==> src/rtl/alineador_serial_paralelo_pkg.sv <==
// -----------------------------------------------------------------------------
// alineador_serial_paralelo_pkg
// Shared constants for the receive-side symbol aligner and the comma detector:
//   SYMBOL_W              width of one 8b/10b symbol
//   COMMA_NEG / COMMA_POS K28.5 in both running disparities
//   align_state_t         HUNT / ALIGN / LOCKED encodings (also the alignState port)
// -----------------------------------------------------------------------------
package alineador_serial_paralelo_pkg;

   localparam int SYMBOL_W = 10;

   localparam logic [SYMBOL_W-1:0] COMMA_NEG = 10'b0011111010;
   localparam logic [SYMBOL_W-1:0] COMMA_POS = 10'b1100000101;

   typedef enum logic [1:0] {
      ST_HUNT   = 2'b00,
      ST_ALIGN  = 2'b01,
      ST_LOCKED = 2'b10
   } align_state_t;

endpackage

==> src/rtl/alineador_serial_paralelo_detector_coma.sv <==
// -----------------------------------------------------------------------------
// detector_coma
// Purely combinational K28.5 detector; shared with the 8b/10b decoder for
// K-symbol flagging.
//   i_symbol [9:0]  candidate 10-bit window
//   o_comma         1 when i_symbol is K28.5 of either running disparity
// -----------------------------------------------------------------------------
module detector_coma
   import alineador_serial_paralelo_pkg::*;
(
   input  logic [SYMBOL_W-1:0] i_symbol,
   output logic                o_comma
);

   assign o_comma = (i_symbol == COMMA_NEG) || (i_symbol == COMMA_POS);

endmodule

==> src/rtl/alineador_serial_paralelo.sv <==
// -----------------------------------------------------------------------------
// alineador_serial_paralelo
// Receive front end: shifts in the serial stream, finds 10-bit symbol
// boundaries with K28.5 commas and emits one aligned symbol per 10 bit-clocks.
// A HUNT / ALIGN / LOCKED machine tracks lock.
//   clk          bit-rate clock
//   rst          asynchronous active-low reset
//   enb          clock enable; when low everything holds, symbolValid is 0
//   serialIn     serial bit, bit 9 of each symbol first
//   symbolOut    last aligned symbol (registered)
//   symbolValid  one-cycle pulse when symbolOut is updated
//   isComma      symbolOut is a K28.5
//   locked       state is LOCKED
//   alignState   00 HUNT, 01 ALIGN, 10 LOCKED
//   lossCnt      (only with RX_ERRCNT_EN) saturating LOCKED->HUNT counter
// Optional feature macro: RX_ERRCNT_EN
// -----------------------------------------------------------------------------
module alineador_serial_paralelo
   import alineador_serial_paralelo_pkg::*;
#(
   parameter int LOCK_COMMAS = 3,
   parameter int LOSS_ERRS   = 4
)
(
   input  logic                clk,
   input  logic                rst,
   input  logic                enb,
   input  logic                serialIn,
   output logic [SYMBOL_W-1:0] symbolOut,
   output logic                symbolValid,
   output logic                isComma,
   output logic                locked,
   output logic [1:0]          alignState
`ifdef RX_ERRCNT_EN
   ,
   output logic [7:0]          lossCnt
`endif
);

   localparam int CW = $clog2(LOCK_COMMAS + 1);
   localparam int EW = $clog2(LOSS_ERRS + 1);

   logic [SYMBOL_W-1:0] r_shift;
   logic [3:0]          r_bit_cnt;
   logic [CW-1:0]       r_comma_cnt;
   logic [EW-1:0]       r_err_cnt;
   align_state_t        r_state;
   logic [SYMBOL_W-1:0] r_symbol;
   logic                r_valid;
   logic                r_is_comma;
   logic                r_locked;

   logic [SYMBOL_W-1:0] w_shift_next;
   logic                w_comma;
   logic                w_boundary;
   logic                w_emit;
   align_state_t        w_state_next;
   logic [3:0]          w_bit_next;
   logic [CW-1:0]       w_comma_next;
   logic [EW-1:0]       w_err_next;

   // The comma is judged on the window that includes the bit being sampled now.
   assign w_shift_next = {r_shift[SYMBOL_W-2:0], serialIn};
   assign w_boundary   = (r_bit_cnt == 4'd9);

   detector_coma u_detector_coma (
      .i_symbol (w_shift_next),
      .o_comma  (w_comma)
   );

   // Next-state, counter and emit decisions for the alignment machine.
   always_comb begin
      w_state_next = r_state;
      w_bit_next   = r_bit_cnt;
      w_comma_next = r_comma_cnt;
      w_err_next   = r_err_cnt;
      w_emit       = 1'b0;
      case (r_state)
         ST_HUNT: begin
            w_bit_next = 4'd0;
            if (w_comma) begin
               // The comma itself is the first aligned symbol.
               w_emit       = 1'b1;
               w_comma_next = CW'(1);
               w_err_next   = EW'(0);
               w_state_next = (LOCK_COMMAS == 1) ? ST_LOCKED : ST_ALIGN;
            end else begin
               w_emit = 1'b0;
            end
         end
         ST_ALIGN: begin
            if (w_boundary) begin
               w_emit     = 1'b1;
               w_bit_next = 4'd0;
               if (w_comma) begin
                  if (r_comma_cnt == CW'(LOCK_COMMAS - 1)) begin
                     w_comma_next = CW'(LOCK_COMMAS);
                     w_err_next   = EW'(0);
                     w_state_next = ST_LOCKED;
                  end else begin
                     w_comma_next = r_comma_cnt + CW'(1);
                  end
               end else begin
                  w_comma_next = r_comma_cnt;
               end
            end else if (w_comma) begin
               // A comma off the candidate boundary means the guess was wrong.
               w_bit_next   = 4'd0;
               w_comma_next = CW'(0);
               w_state_next = ST_HUNT;
            end else begin
               w_bit_next = r_bit_cnt + 4'd1;
            end
         end
         ST_LOCKED: begin
            if (w_boundary) begin
               w_emit     = 1'b1;
               w_bit_next = 4'd0;
               if (w_comma) begin
                  w_err_next = EW'(0);
               end else begin
                  w_err_next = r_err_cnt;
               end
            end else if (w_comma) begin
               // Tolerate stray commas until LOSS_ERRS of them accumulate.
               if (r_err_cnt == EW'(LOSS_ERRS - 1)) begin
                  w_bit_next   = 4'd0;
                  w_comma_next = CW'(0);
                  w_err_next   = EW'(0);
                  w_state_next = ST_HUNT;
               end else begin
                  w_bit_next = r_bit_cnt + 4'd1;
                  w_err_next = r_err_cnt + EW'(1);
               end
            end else begin
               w_bit_next = r_bit_cnt + 4'd1;
            end
         end
         default: begin
            w_bit_next   = 4'd0;
            w_comma_next = CW'(0);
            w_err_next   = EW'(0);
            w_state_next = ST_HUNT;
         end
      endcase
   end

   // State, shift register and registered outputs; enb low freezes all of it.
   always_ff @(posedge clk or negedge rst) begin
      if (!rst) begin
         r_shift     <= {SYMBOL_W{1'b0}};
         r_bit_cnt   <= 4'd0;
         r_comma_cnt <= CW'(0);
         r_err_cnt   <= EW'(0);
         r_state     <= ST_HUNT;
         r_symbol    <= {SYMBOL_W{1'b0}};
         r_valid     <= 1'b0;
         r_is_comma  <= 1'b0;
         r_locked    <= 1'b0;
      end else if (enb) begin
         r_shift     <= w_shift_next;
         r_bit_cnt   <= w_bit_next;
         r_comma_cnt <= w_comma_next;
         r_err_cnt   <= w_err_next;
         r_state     <= w_state_next;
         r_valid     <= w_emit;
         r_locked    <= (w_state_next == ST_LOCKED);
         if (w_emit) begin
            r_symbol   <= w_shift_next;
            r_is_comma <= w_comma;
         end
      end else begin
         r_valid <= 1'b0;
      end
   end

   assign symbolOut   = r_symbol;
   assign symbolValid = r_valid;
   assign isComma     = r_is_comma;
   assign locked      = r_locked;
   assign alignState  = r_state;

`ifdef RX_ERRCNT_EN
   logic [7:0] r_loss_cnt;
   logic       w_loss_evt;

   assign w_loss_evt = enb && (r_state == ST_LOCKED) && (w_state_next == ST_HUNT);

   // Saturating count of lock losses.
   always_ff @(posedge clk or negedge rst) begin
      if (!rst) begin
         r_loss_cnt <= 8'd0;
      end else if (w_loss_evt && (r_loss_cnt != 8'hFF)) begin
         r_loss_cnt <= r_loss_cnt + 8'd1;
      end
   end

   assign lossCnt = r_loss_cnt;
`endif

endmodule

==> config.mk <==
export PLATFORM = ihp-sg13g2
export DESIGN_NAME = alineador_serial_paralelo
export DESIGN_NICKNAME = d
export VERILOG_FILES = /design/src/rtl/alineador_serial_paralelo_pkg.sv /design/src/rtl/alineador_serial_paralelo_detector_coma.sv /design/src/rtl/alineador_serial_paralelo.sv
export SDC_FILE = /design/constraint.sdc
export NUM_CORES = 1
export LEC_CHECK = 0
export ABC_AREA = 1
export BUFFER_PORTS_ARGS = -buffer_cell sg13g2_buf_2
export CORE_MARGIN = 22
export CORE_UTILIZATION = 40
export DETAILED_ROUTE_END_ITERATION = 8
export GPL_TIMING_DRIVEN = 0
export PLACE_DENSITY = 0.61
export SYNTH_ARGS = -nofsm -noshare
export SYNTH_HDL_FRONTEND = slang
export SYNTH_SLANG_ARGS = --single-unit
==> constraint.sdc <==
create_clock -name clk -period 1 [get_ports clk]
set_clock_uncertainty 0.05 [all_clocks]
set_input_delay 0.15 -clock clk [delete_from_list [all_inputs] [get_ports clk]]
set_output_delay 0.15 -clock clk [all_outputs]
set_load 0.005 [all_outputs]
After elaboration in Yosys (flattened, before gate mapping). Index checks and enable logic that the tools add are counted.

Bits of input ports: 4. Register bits: 33. Output and inout bits: 15. Logic and storage cells: 70.

Equal/unequal tests: 16. $add $sub $neg: 3. Reduce and logical (&&, ||, !) cells: 6. Mux-type cells: 36.

Operators with widths (count): two-way mux 2 bit (16); two-way mux 3 bit (7); two-way mux 4 bit (5); != test 2 bit, second input constant (7); case mux 2 bit (3 select lines) (2); == test 10 bit, second input constant (1); == test 10 x 8 -> 1 bit, second input constant (1); case mux 3 bit (3 select lines) (1); case mux 4 bit (2 select lines) (1); == test 2 bit, second input constant (3); AND reduction 6 bit (1); AND reduction 5 bit (1); adder 4 x 1 -> 4 bit, second input constant (1); == test 4 bit, second input constant (1); adder 3 x 1 -> 3 bit, second input constant (1); == test 3 x 2 -> 1 bit, second input constant (1); two-way mux 1 bit (3); != test 3 bit, second input constant (1); adder 2 x 1 -> 2 bit, second input constant (1); == test 2 x 1 -> 1 bit, second input constant (1); logical NOT 2 bit (1); case mux 1 bit (2 select lines) (1); AND reduction 2 bit (1); OR reduction 2 bit (1); logical OR 1 bit (1).

Depth between registers and ports, before layout. Gate-level depths: netlist of the first run.

Depth in word-level cells: 6. Mapped depth: 12. Gate-level depth less buffers: 11.

Cells and area by module. From an unflattened synthesis of the first run, not the netlist that was laid out.

Cells, all modules: 205. Area total of the unflattened synthesis: 3019.1 µm².

Modules (own cells, without submodules): alineador_serial_paralelo (area each 2846.7 µm², cells an instance 186, times used 1); detector_coma (area each 172.4 µm², cells an instance 19, times used 1).

Least setup slack after synthesis of the first run. No wires, ideal clock.

Path type: reg-to-reg. Start: register r_shift[3]. End: register r_symbol[2], in the netlist symbolOut[2]. Stages on the path, launching flop included: 11. Path buffers: 1. Slack: -17 ps. Library setup time: 119 ps. Arrival time: 848 ps. Path through: dfrbpq_1 nand2_1 nor3_2 nand2_2 nand2_2 nand2_2 nand2_2 nand2_2 buf_8 nand2_2 nand2_1.

Cells in the longest elaborated chain, start to end: 5.

RTL lines: start, declared (RTL line alineador_serial_paralelo.sv:43) `logic [SYMBOL_W-1:0] r_shift;`; start signal, assigned (RTL line alineador_serial_paralelo.sv:151) `r_shift <= {SYMBOL_W{1'b0}};`; start signal, assigned (RTL line alineador_serial_paralelo.sv:161) `r_shift <= w_shift_next;`; == test 10 x 8 -> 1 bit or == test 10 bit (tied branches) (RTL line alineador_serial_paralelo_detector_coma.sv:15) `assign o_comma = (i_symbol == COMMA_NEG) || (i_symbol == COMMA_POS);`; logical OR 1 bit (*) (RTL line alineador_serial_paralelo_detector_coma.sv:15); two-way mux 1 bit (*) (RTL line alineador_serial_paralelo.sv:81) `if (w_comma) begin`; case mux 1 bit (2 select lines) (*) (RTL line alineador_serial_paralelo.sv:78) `case (r_state)`; AND reduction 2 bit (no line) (*); end signal, assigned (RTL line alineador_serial_paralelo.sv:156) `r_symbol <= {SYMBOL_W{1'b0}};`; end signal, assigned (RTL line alineador_serial_paralelo.sv:169) `r_symbol <= w_shift_next;`; end, declared (RTL line alineador_serial_paralelo.sv:48) `logic [SYMBOL_W-1:0] r_symbol;`.

Mark *: on every way between the ends. The rest lies on a longest branch, timed or not. A chain may end at the register's enable or synchronous reset.

Final worst setup path of the first run.
Start: register r_shift[2]. End: register r_symbol[3], in the netlist symbolOut[3].

Cells in the longest elaborated chain, start to end: 5.

RTL lines (RTL line): == test 10 x 8 -> 1 bit or == test 10 bit (tied branches) (alineador_serial_paralelo_detector_coma.sv:15); logical OR 1 bit (alineador_serial_paralelo_detector_coma.sv:15); two-way mux 1 bit (alineador_serial_paralelo.sv:81); case mux 1 bit (2 select lines) (alineador_serial_paralelo.sv:78); AND reduction 2 bit (no line).

Several ways; a longest one is shown, not always the timed one.

==> results of run 1 <==
==> per-layer routing <==
layer   vias to the layer above  GRT usage (%)  part of all wire, %
Metal1                      864              -                    -
Metal2                      693          12.20                   54
Metal3                       35          7.557                   43
Metal4                        0              0                  2.2
Metal5                        -              0                    0
==> critical path, stage by stage, from the launching register on <==
cell and delay, ns:
dfrbpq_2 0.20, inv_4 0.04, nor2_2 0.06, nor2b_2 0.11
nand2_2 0.07, nand2_2 0.05, nand2_2 0.05, nand2_2 0.05
nand2_2 0.07, buf_8 0.10, buf_2 0.09, nand2_2 0.03
nand2_1 0.04
==> cell usage after synthesis, types with 2 or more instances <==
master / instances
nand2b_1: 4
nor3_1: 2
buf_1: 5
nor2b_1: 7
nor2_1: 22
inv_2: 2
nand2_2: 15
inv_1: 20
nand3_1: 19
dfrbpq_1: 32
o21ai_1: 11
nor2_2: 4
nand2_1: 64
a21oi_1: 10
==> power groups by stage <==
stage | Sequential (mW) | Combinational, mW | Clock, mW
global placement | 2.37 | 0.698 | 0
floorplan | 2.35 | 0.465 | 0
finish | 2.37 | 0.852 | 0.741
CTS | 2.36 | 0.806 | 0.749
global route | 2.40 | 0.951 | 0.811
detailed placement | 2.37 | 0.714 | 0
==> state kept, by name, summed over array words and instances, names as in the netlist <==
register     count
locked           1
alignState       1
isComma          1
r_err_cnt        3
r_bit_cnt        4
r_shift          9
symbolOut       10
symbolValid      1
r_comma_cnt      2
==> worst max-delay path by stage <==
stage	start	end	slack, ns
finish	r_shift[2]	symbolOut[3]	-0.12
global route	r_shift[0]	symbolOut[4]	-0.20
CTS	r_shift[1]	symbolOut[4]	-0.10
detailed placement	locked	isComma	-0.35
global placement	locked	symbolOut[7]	-0.16
floorplan	locked	symbolOut[2]	0.002
==> layout make-up <==
type                            instances  area share, %
Inverter                               23          3.822
Timing Repair Buffer                   53          11.97
Multi-Input combinational cell        164          38.03
Clock buffer                           16          4.550
Sequential cell                        32          39.76
Buffer                                  7          1.865
==> timing repair <==
| item | 4_1_cts | 5_1_grt |
|---|---|---|
| pin swaps | 3 | 6 |
| setup endpoints to repair | 22 | 23 |
| setup buffers | 21 | 9 |
| gates resized for setup | 30 | 26 |
==> kinds of logic (layout without fill, tap and decap cells) <==
group / after synthesis / after routing / synth area share (%)
flops: 32 / 32 / 49.40
xor+xnor: 2 / 2 / 0.9148
simple gates: 140 / 140 / 36.54
buf+inv: 30 / 99 / 6.575
mux: 1 / 1 / 0.5718
compound gates: 21 / 21 / 6.003
==> layout by cell type (no fill, tap or decap), types with 10 or more instances in the layout <==
cell type	count
dfrbpq_2	10
buf_1	42
nand2_1	45
inv_1	16
a21oi_1	10
nand3_1	19
nand2_2	34
nor2_2	15
o21ai_1	11
buf_4	10
nor2_1	11
buf_2	21
dfrbpq_1	22
==> impl_metrics.yaml, run 1 <==
yosys:
  avgSynthCellArea_sq_um: 14.04
  ys_warn_count: 1
  synth_area_leader_cell: "dfrbpq_1"
  netlist_instances: 226
  ys_ff_latch: 32
  synth_area_sq_mm: 0.003173
  synth_cell_types: 23
  seq_area_frac_synth_pct: 49.40
  synth_ff_type: "dfrbpq_1"
  synthTopCellsByArea: "dfrbpq_1, nand2_1, nand3_1"
  synth.net_count: 230
  synth_top_area_share_pct: 49.40
detailed_routing:
  routedLengthmetal2_microns: 3324
  drt_first_pass_iters: 4
  dr.first_iter.drc_count: 88
  drc: 0
  metal4WireLength_microns: 137
  routed_wl_microns: 6125
  dr_total_vias: 1592
  detail-route-antenna-nets: 0
  avgViaCountPerCell: 5.397
  metal3_length_microns: 2663
  wire_per_inst_microns: 20.76
critical_path:
  end_kind: "flop"
  critical_path_class: "flop to flop"
  crit_required_ns: 1.07
  cp-start-kind: "flop"
  regToRegEndpoint: "symbolOut[3]"
  r2r_slack_ns: -0.12
  reg2reg_from: "r_shift[2]"
  ff2ff_path_depth: 12
  critPathMaxFanout: 4
  cp.arrival_ns: 1.19
die:
  dieArea_sq_mm: 0.01771
  die_w_microns: 133.1
  die_h_microns: 133.1
  floorplan.initialDensity_pct: 41.10
  io_pins: 19
  rows: 23
  taps: 0
  core-area_sq_mm: 0.007720
finish:
  nFillCells: 489
  layout.cells.non_filler: 295
  regArea_sq_mm: 0.001586
  fin_util_pct: 51.66
  area_delta_synth_final_pct: 25.67
  final_layout_size_suffix_gt1_share_pct: 35.59
  n_antenna_cell: 0
  nets: 294
  final_area_sq_mm: 0.003988
  multi_input_area_sq_mm: 0.001517
sta:
  finalWorstSetupSlack_ns: -0.1221
  worstMarginPinSlew_ns: 0.2430
  maxSlewHeadroom_pct: 90.31
  fin_crit_sh_pct: 112.2
  setup_viol: 21
  hold_viol: 0
  timing.hold.ws_ns: 0.07195
  rsz0062_at_grt: "true"
  drv_fanout: 0
  slew_viol_final: 0
  tns_ns: -1.738
  min_period_ns: 1.122
  max_clock_freq_ghz: 0.8912
hold_path:
  hold_end: "r_shift[0]"
  hold_start: "serialIn"
  hold_path_depth: 3
  worst_hold_path_type: "input port to flop"
clocking:
  hold_buffers: 0
  clk_latency_ns: 0.23
  cts_made_buffers: 9
  clock-sinks: 32
  cts_tree: "built"
  clockBufferDepth: 2
  clockRootBuffer: "buf_4"
  cts_htree_levels: 3
  clkTransAtPathRegs_ns: 0.04
grt:
  grt_max_degree: 9
  antenna_found_initial: 0
  grt_pass1_wl_microns: 9345
  grtUsageTotal_pct: 4.798
  grt_pass1_vias: 1588
  gr-total-overflow: 0
power:
  ir_drop_mv: 7.603
  p_clk_share_pct: 18.7
  pwr-share-seq_pct: 59.9
  internal_power_mw: 3.020
  p_switching_uw: 946.3
  leakage_nw: 247.3
  power_mw: 3.967
  p_sw_share_pct: 23.86
  comb_power_share_pct: 21.5
  power.density_mw_per_mm2: 994.7
place:
  place.gp.congestion: 0.4642
  hpwl_microns: 4116
  placed_cell_area_sq_mm: 0.003413
  place_ws_ns: -0.3511
  port_buffers: 17
  dp_cells: 253
outcome:
  status: "finished, violations left"
  violations: "negative setup slack"
flow_run:
  cap_violations: 0
Note: power is estimated with default switching activity, not from simulation.
==> run 2: changes to the inputs <==
--- a/config.mk
+++ b/config.mk
@@ -12,6 +12,7 @@
 export DETAILED_ROUTE_END_ITERATION = 8
 export GPL_TIMING_DRIVEN = 0
 export PLACE_DENSITY = 0.61
+export REMOVE_ABC_BUFFERS = 1
 export SYNTH_ARGS = -nofsm -noshare
 export SYNTH_HDL_FRONTEND = slang
 export SYNTH_SLANG_ARGS = --single-unit
==> impl_metrics.yaml, run 2 (synthesized netlist as in run 1, its figures left out) <==
die:
  rows: 23
  floorplan.initialDensity_pct: 41.10
  dieArea_sq_mm: 0.01771
  io_pins: 19
  taps: 0
  die_h_microns: 133.1
  core-area_sq_mm: 0.007720
  die_w_microns: 133.1
sta:
  drv_fanout: 0
  hold_viol: 0
  worstMarginPinSlew_ns: 0.2454
  slew_viol_final: 0
  timing.hold.ws_ns: 0.07284
  maxSlewHeadroom_pct: 90.21
  min_period_ns: 1.138
  fin_crit_sh_pct: 113.8
  rsz0062_at_grt: "true"
  finalWorstSetupSlack_ns: -0.1375
  setup_viol: 19
  max_clock_freq_ghz: 0.8791
power:
  p_switching_uw: 900.2
  ir_drop_mv: 12.73
  power.density_mw_per_mm2: 987.2
  pwr-share-seq_pct: 61.8
  p_sw_share_pct: 23.42
  p_clk_share_pct: 16.1
  internal_power_mw: 2.943
  power_mw: 3.844
  leakage_nw: 255.8
  comb_power_share_pct: 22.1
detailed_routing:
  avgViaCountPerCell: 5.416
  drt_first_pass_iters: 4
  route.top_layer_used: "Metal4"
  wire_per_inst_microns: 20.02
  drc: 0
  metal4WireLength_microns: 69
  routedLengthmetal2_microns: 3110
  detail-route-antenna-nets: 0
  dr.first_iter.drc_count: 66
  dr_total_vias: 1522
  metal3_length_microns: 2445
  routed_wl_microns: 5626
place:
  place.gp.congestion: 0.4644
  placed_cell_area_sq_mm: 0.003371
  port_buffers: 18
  hpwl_microns: 4030
  place_ws_ns: -0.5051
finish:
  nFillCells: 480
  regArea_sq_mm: 0.001588
  multi_input_area_sq_mm: 0.001544
  fin_util_pct: 50.43
  largest_register_ffs: 10
  n_antenna_cell: 0
  layout_common_cells: "nand2_1, nand2_2, buf_1, dfrbpq_1, buf_2"
  final_common_cell: "nand2_1"
  final_area_sq_mm: 0.003894
  area_delta_synth_final_pct: 22.70
  nets: 287
  final_layout_size_suffix_gt1_share_pct: 38.79
critical_path:
  crit_path_max_incr_delay_ns: 0.20
  end_kind: "flop"
  cp.arrival_ns: 1.20
  crit_path_top_delay_cell: "dfrbpq_2"
  worstPathCellList: "inv_4, nor2_2, nand2_2, nor2_2, nand2_2, nand2_2, nand2_2, nand2_2, buf_8, nand2_2, buf_8, nand2_2, nand2_2"
  cpMostUsedCell: "nand2_2"
  crit_path_start: "r_shift[1]"
  critPathMaxFanout: 8
  crit_required_ns: 1.06
  reg2reg_from: "r_shift[1]"
  critical_path_class: "flop to flop"
  cp-start-kind: "flop"
clocking:
  clock-sinks: 32
  clockRootBuffer: "buf_4"
  clk_latency_ns: 0.22
  clockBufferDepth: 2
  cts_made_buffers: 9
  clkTransAtPathRegs_ns: 0.04
  cts_tree: "built"
  hold_buffers: 0
  cts_htree_levels: 3
grt:
  grt_pass1_vias: 1540
  grtUsageTotal_pct: 4.597
  grt_max_degree: 9
  antenna_found_initial: 0
  grt_pass1_wl_microns: 8892
  gr-total-overflow: 0
outcome:
  violations: "negative setup slack"
  status: "finished, violations left"
flow_run:
  cap_violations: 0
hold_path:
  hold_start: "enb"
  worst_hold_path_type: "input port to flop"
[run 2: repair_timing]
item / CTS / global route
pin swaps: 4 / 13
setup endpoints to repair: 23 / 23
setup buffers: 12 / 10
gates resized for setup: 42 / 23
[run 2: worst paths after layout]
path / slack [ns] / cells after the start / to
setup reg to reg: -0.14 / 13 / symbolOut[4]
max in group asynchronous: 0.36 / 3 / r_err_cnt[1]
hold / removal: 0.07 / 3 / r_shift[8]
min in group asynchronous: 0.38 / 3 / r_shift[0]
hold reg to reg: 0.23 / 2 / symbolOut[9]
setup / recovery: -0.14 / 13 / symbolOut[4]
[run 2: per-stage QoR]
| stage | std cells | TNS [ns] |
|---|---|---|
| floorplan | 219 | -1.366 |
| CTS | 273 | -1.763 |
| global route | 281 | -3.952 |
| finish | 281 | -2.139 |
| detailed placement | 252 | -6.320 |
| global placement | 237 | -5.333 |
[run 2: worst max-delay path, delay by kind of cell (launching register included)]
family        cells  cell delay (ns)
buf+inv           3             0.24
simple gates     10             0.55
flops             1             0.20
[run 2: cell type report]
cell class | count | area share (%)
timing repair buffer | 53 | 12.49
sequential | 32 | 40.77
clock buffer | 9 | 3.355
inverter | 23 | 3.728
multi-input combinational | 164 | 39.66
[run 2: power by group through the flow]
stage | Combinational [mW] | Clock, mW | Sequential, mW
after floorplan | 0.440 | 0 | 2.34
after global placement | 0.683 | 0 | 2.36
after detailed placement | 0.704 | 0 | 2.37
after CTS | 0.791 | 0.634 | 2.37
after global routing | 0.949 | 0.683 | 2.41
final | 0.850 | 0.618 | 2.38
[run 2: per-layer routing]
| layer | up-vias | track usage [%] |
|---|---|---|
| Metal1 | 848 | - |
| Metal2 | 655 | 11.83 |
| Metal3 | 19 | 7.136 |
| Metal4 | 0 | 0 |
| Metal5 | - | 0 |
==> run 3: changes to the inputs <==
--- a/config.mk
+++ b/config.mk
@@ -12,6 +12,7 @@
 export DETAILED_ROUTE_END_ITERATION = 8
 export GPL_TIMING_DRIVEN = 0
 export PLACE_DENSITY = 0.61
+export RECOVER_POWER = 100
 export REMOVE_ABC_BUFFERS = 1
 export SYNTH_ARGS = -nofsm -noshare
 export SYNTH_HDL_FRONTEND = slang
==> impl_metrics.yaml, run 3 (synthesized netlist as in run 1, its figures left out) <==
detailed_routing:
  avgViaCountPerCell: 5.438
  wire_per_inst_microns: 19.93
  dr_total_vias: 1528
  routed_wl_microns: 5599
  dr.first_iter.drc_count: 66
  drc: 0
  drt_first_pass_iters: 4
  detail-route-antenna-nets: 0
die:
  dieArea_sq_mm: 0.01771
  io_pins: 19
  taps: 0
  rows: 23
  die_h_microns: 133.1
  die_w_microns: 133.1
  floorplan.initialDensity_pct: 41.10
  core-area_sq_mm: 0.007720
finish:
  layout.cells.non_filler: 281
  largest_register_ffs: 10
  area_delta_synth_final_pct: 21.96
  multi_input_area_sq_mm: 0.001544
  fin_util_pct: 50.13
  nets: 287
  regArea_sq_mm: 0.001586
  final_common_cell: "buf_1"
  final_layout_size_suffix_gt1_share_pct: 34.16
  nFillCells: 484
  layout_common_cells: "buf_1, nand2_1, nand2_2, dfrbpq_1, nand3_1"
  n_antenna_cell: 0
clocking:
  hold_buffers: 0
  clock-sinks: 32
  cts_made_buffers: 9
  clockRootBuffer: "buf_4"
  cts_htree_levels: 3
  clk_latency_ns: 0.22
  clockBufferDepth: 2
  clkTransAtPathRegs_ns: 0.04
  cts_tree: "built"
power:
  comb_power_share_pct: 21.5
  ir_drop_mv: 5.265
  p_switching_uw: 897.7
  pwr-share-seq_pct: 62.2
  leakage_nw: 255.9
  internal_power_mw: 2.914
  p_sw_share_pct: 23.55
  p_clk_share_pct: 16.2
  power.density_mw_per_mm2: 985.0
grt:
  grt_pass1_wl_microns: 8892
  grtUsageTotal_pct: 4.597
  grt_max_degree: 9
  antenna_found_initial: 0
  gr-total-overflow: 0
  grt_pass1_vias: 1540
critical_path:
  cp-start-kind: "flop"
  crit_path_max_incr_delay_ns: 0.20
  critPathMaxFanout: 8
  reg2reg_from: "r_shift[1]"
  ff2ff_path_depth: 13
  cpMostUsedCell: "nand2_2"
  crit_required_ns: 1.06
  cp.arrival_ns: 1.20
  worstPathCellList: "inv_4, nor2_2, nand2_2, nor2_2, nand2_2, nand2_2, nand2_2, nand2_2, buf_8, nand2_2, buf_8, nand2_2, nand2_2"
  critical_path_class: "flop to flop"
  crit_path_top_delay_cell: "dfrbpq_2"
  end_kind: "flop"
  regToRegEndpoint: "symbolOut[4]"
  r2r_slack_ns: -0.14
sta:
  drv_fanout: 0
  max_clock_freq_ghz: 0.8774
  fin_crit_sh_pct: 114.0
  min_period_ns: 1.140
  maxSlewHeadroom_pct: 90.21
  finalWorstSetupSlack_ns: -0.1398
  worstMarginPinSlew_ns: 0.2454
  tns_ns: -2.175
  hold_viol: 0
  rsz0062_at_grt: "true"
  slew_viol_final: 0
  setup_viol: 19
place:
  hpwl_microns: 4030
  port_buffers: 18
  dp_cells: 252
  place_ws_ns: -0.5051
  place.gp.congestion: 0.4644
hold_path:
  hold_path_depth: 3
  hold_start: "serialIn"
  worst_hold_path_type: "input port to flop"
  hold_end: "r_shift[0]"
outcome:
  violations: "negative setup slack"
  status: "finished, violations left"
flow_run:
  cap_violations: 0
## run 3: worst max path at each step
stage	cells after the start	start	endpoint	slack (ns)
after CTS	12	r_shift[1]	symbolOut[1]	-0.14
after floorplan	9	r_shift[3]	symbolOut[0]	-0.13
after global placement	9	r_shift[3]	symbolOut[0]	-0.38
final	13	r_shift[1]	symbolOut[4]	-0.14
after global routing	12	r_shift[1]	symbolOut[0]	-0.24
after detailed placement	11	r_shift[6]	symbolOut[0]	-0.51
## run 3: area by class of cell
cell class | instances | area share, %
multi-input cells | 164 | 39.90
flip-flops and latches | 32 | 40.98
repair buffers | 53 | 12.00
clock buffers | 9 | 3.376
inverters | 23 | 3.751
## run 3: per-stage QoR
| step | instance area (sq um) | power, mW | hold slack (ns) |
|---|---|---|---|
| after floorplan | 3099 | 2.784 | 0.1762 |
| after global placement | 3262 | 3.046 | 0.2236 |
| after detailed placement | 3371 | 3.076 | 0.2273 |
| after CTS | 3743 | 3.796 | 0.06081 |
| after global routing | 3870 | 4.008 | 0.06662 |
| final | 3870 | 3.812 | 0.07230 |
## run 3: worst max-delay path, delay by kind of cell (launching register included)
family        cells  cell delay, ns
flops             1            0.20
buf+inv           3            0.24
simple gates     10            0.56
## run 3: power groups by stage
stage / Clock (mW) / Sequential, mW / Combinational [mW]
after detailed placement: 0 / 2.37 / 0.704
after global routing: 0.683 / 2.40 / 0.922
after CTS: 0.634 / 2.37 / 0.791
final: 0.618 / 2.37 / 0.821
after floorplan: 0 / 2.34 / 0.440
after global placement: 0 / 2.36 / 0.683
## run 3: what timing repair did
item / 4_1_cts / 5_1_grt
setup buffers: 12 / 10
gates resized for setup: 42 / 23
endpoints found under the setup margin: 23 / 23
gates cloned: 0 / 0
pin swaps: 4 / 13
## run 3: routing by layer
| layer | GRT usage [%] | vias to the layer above | routed length (microns) |
|---|---|---|---|
| Metal5 | 0 | - | 0 |
| Metal4 | 0 | 0 | 55 |
| Metal3 | 7.136 | 14 | 2450 |
| Metal2 | 11.83 | 666 | 3094 |
| Metal1 | - | 848 | - |
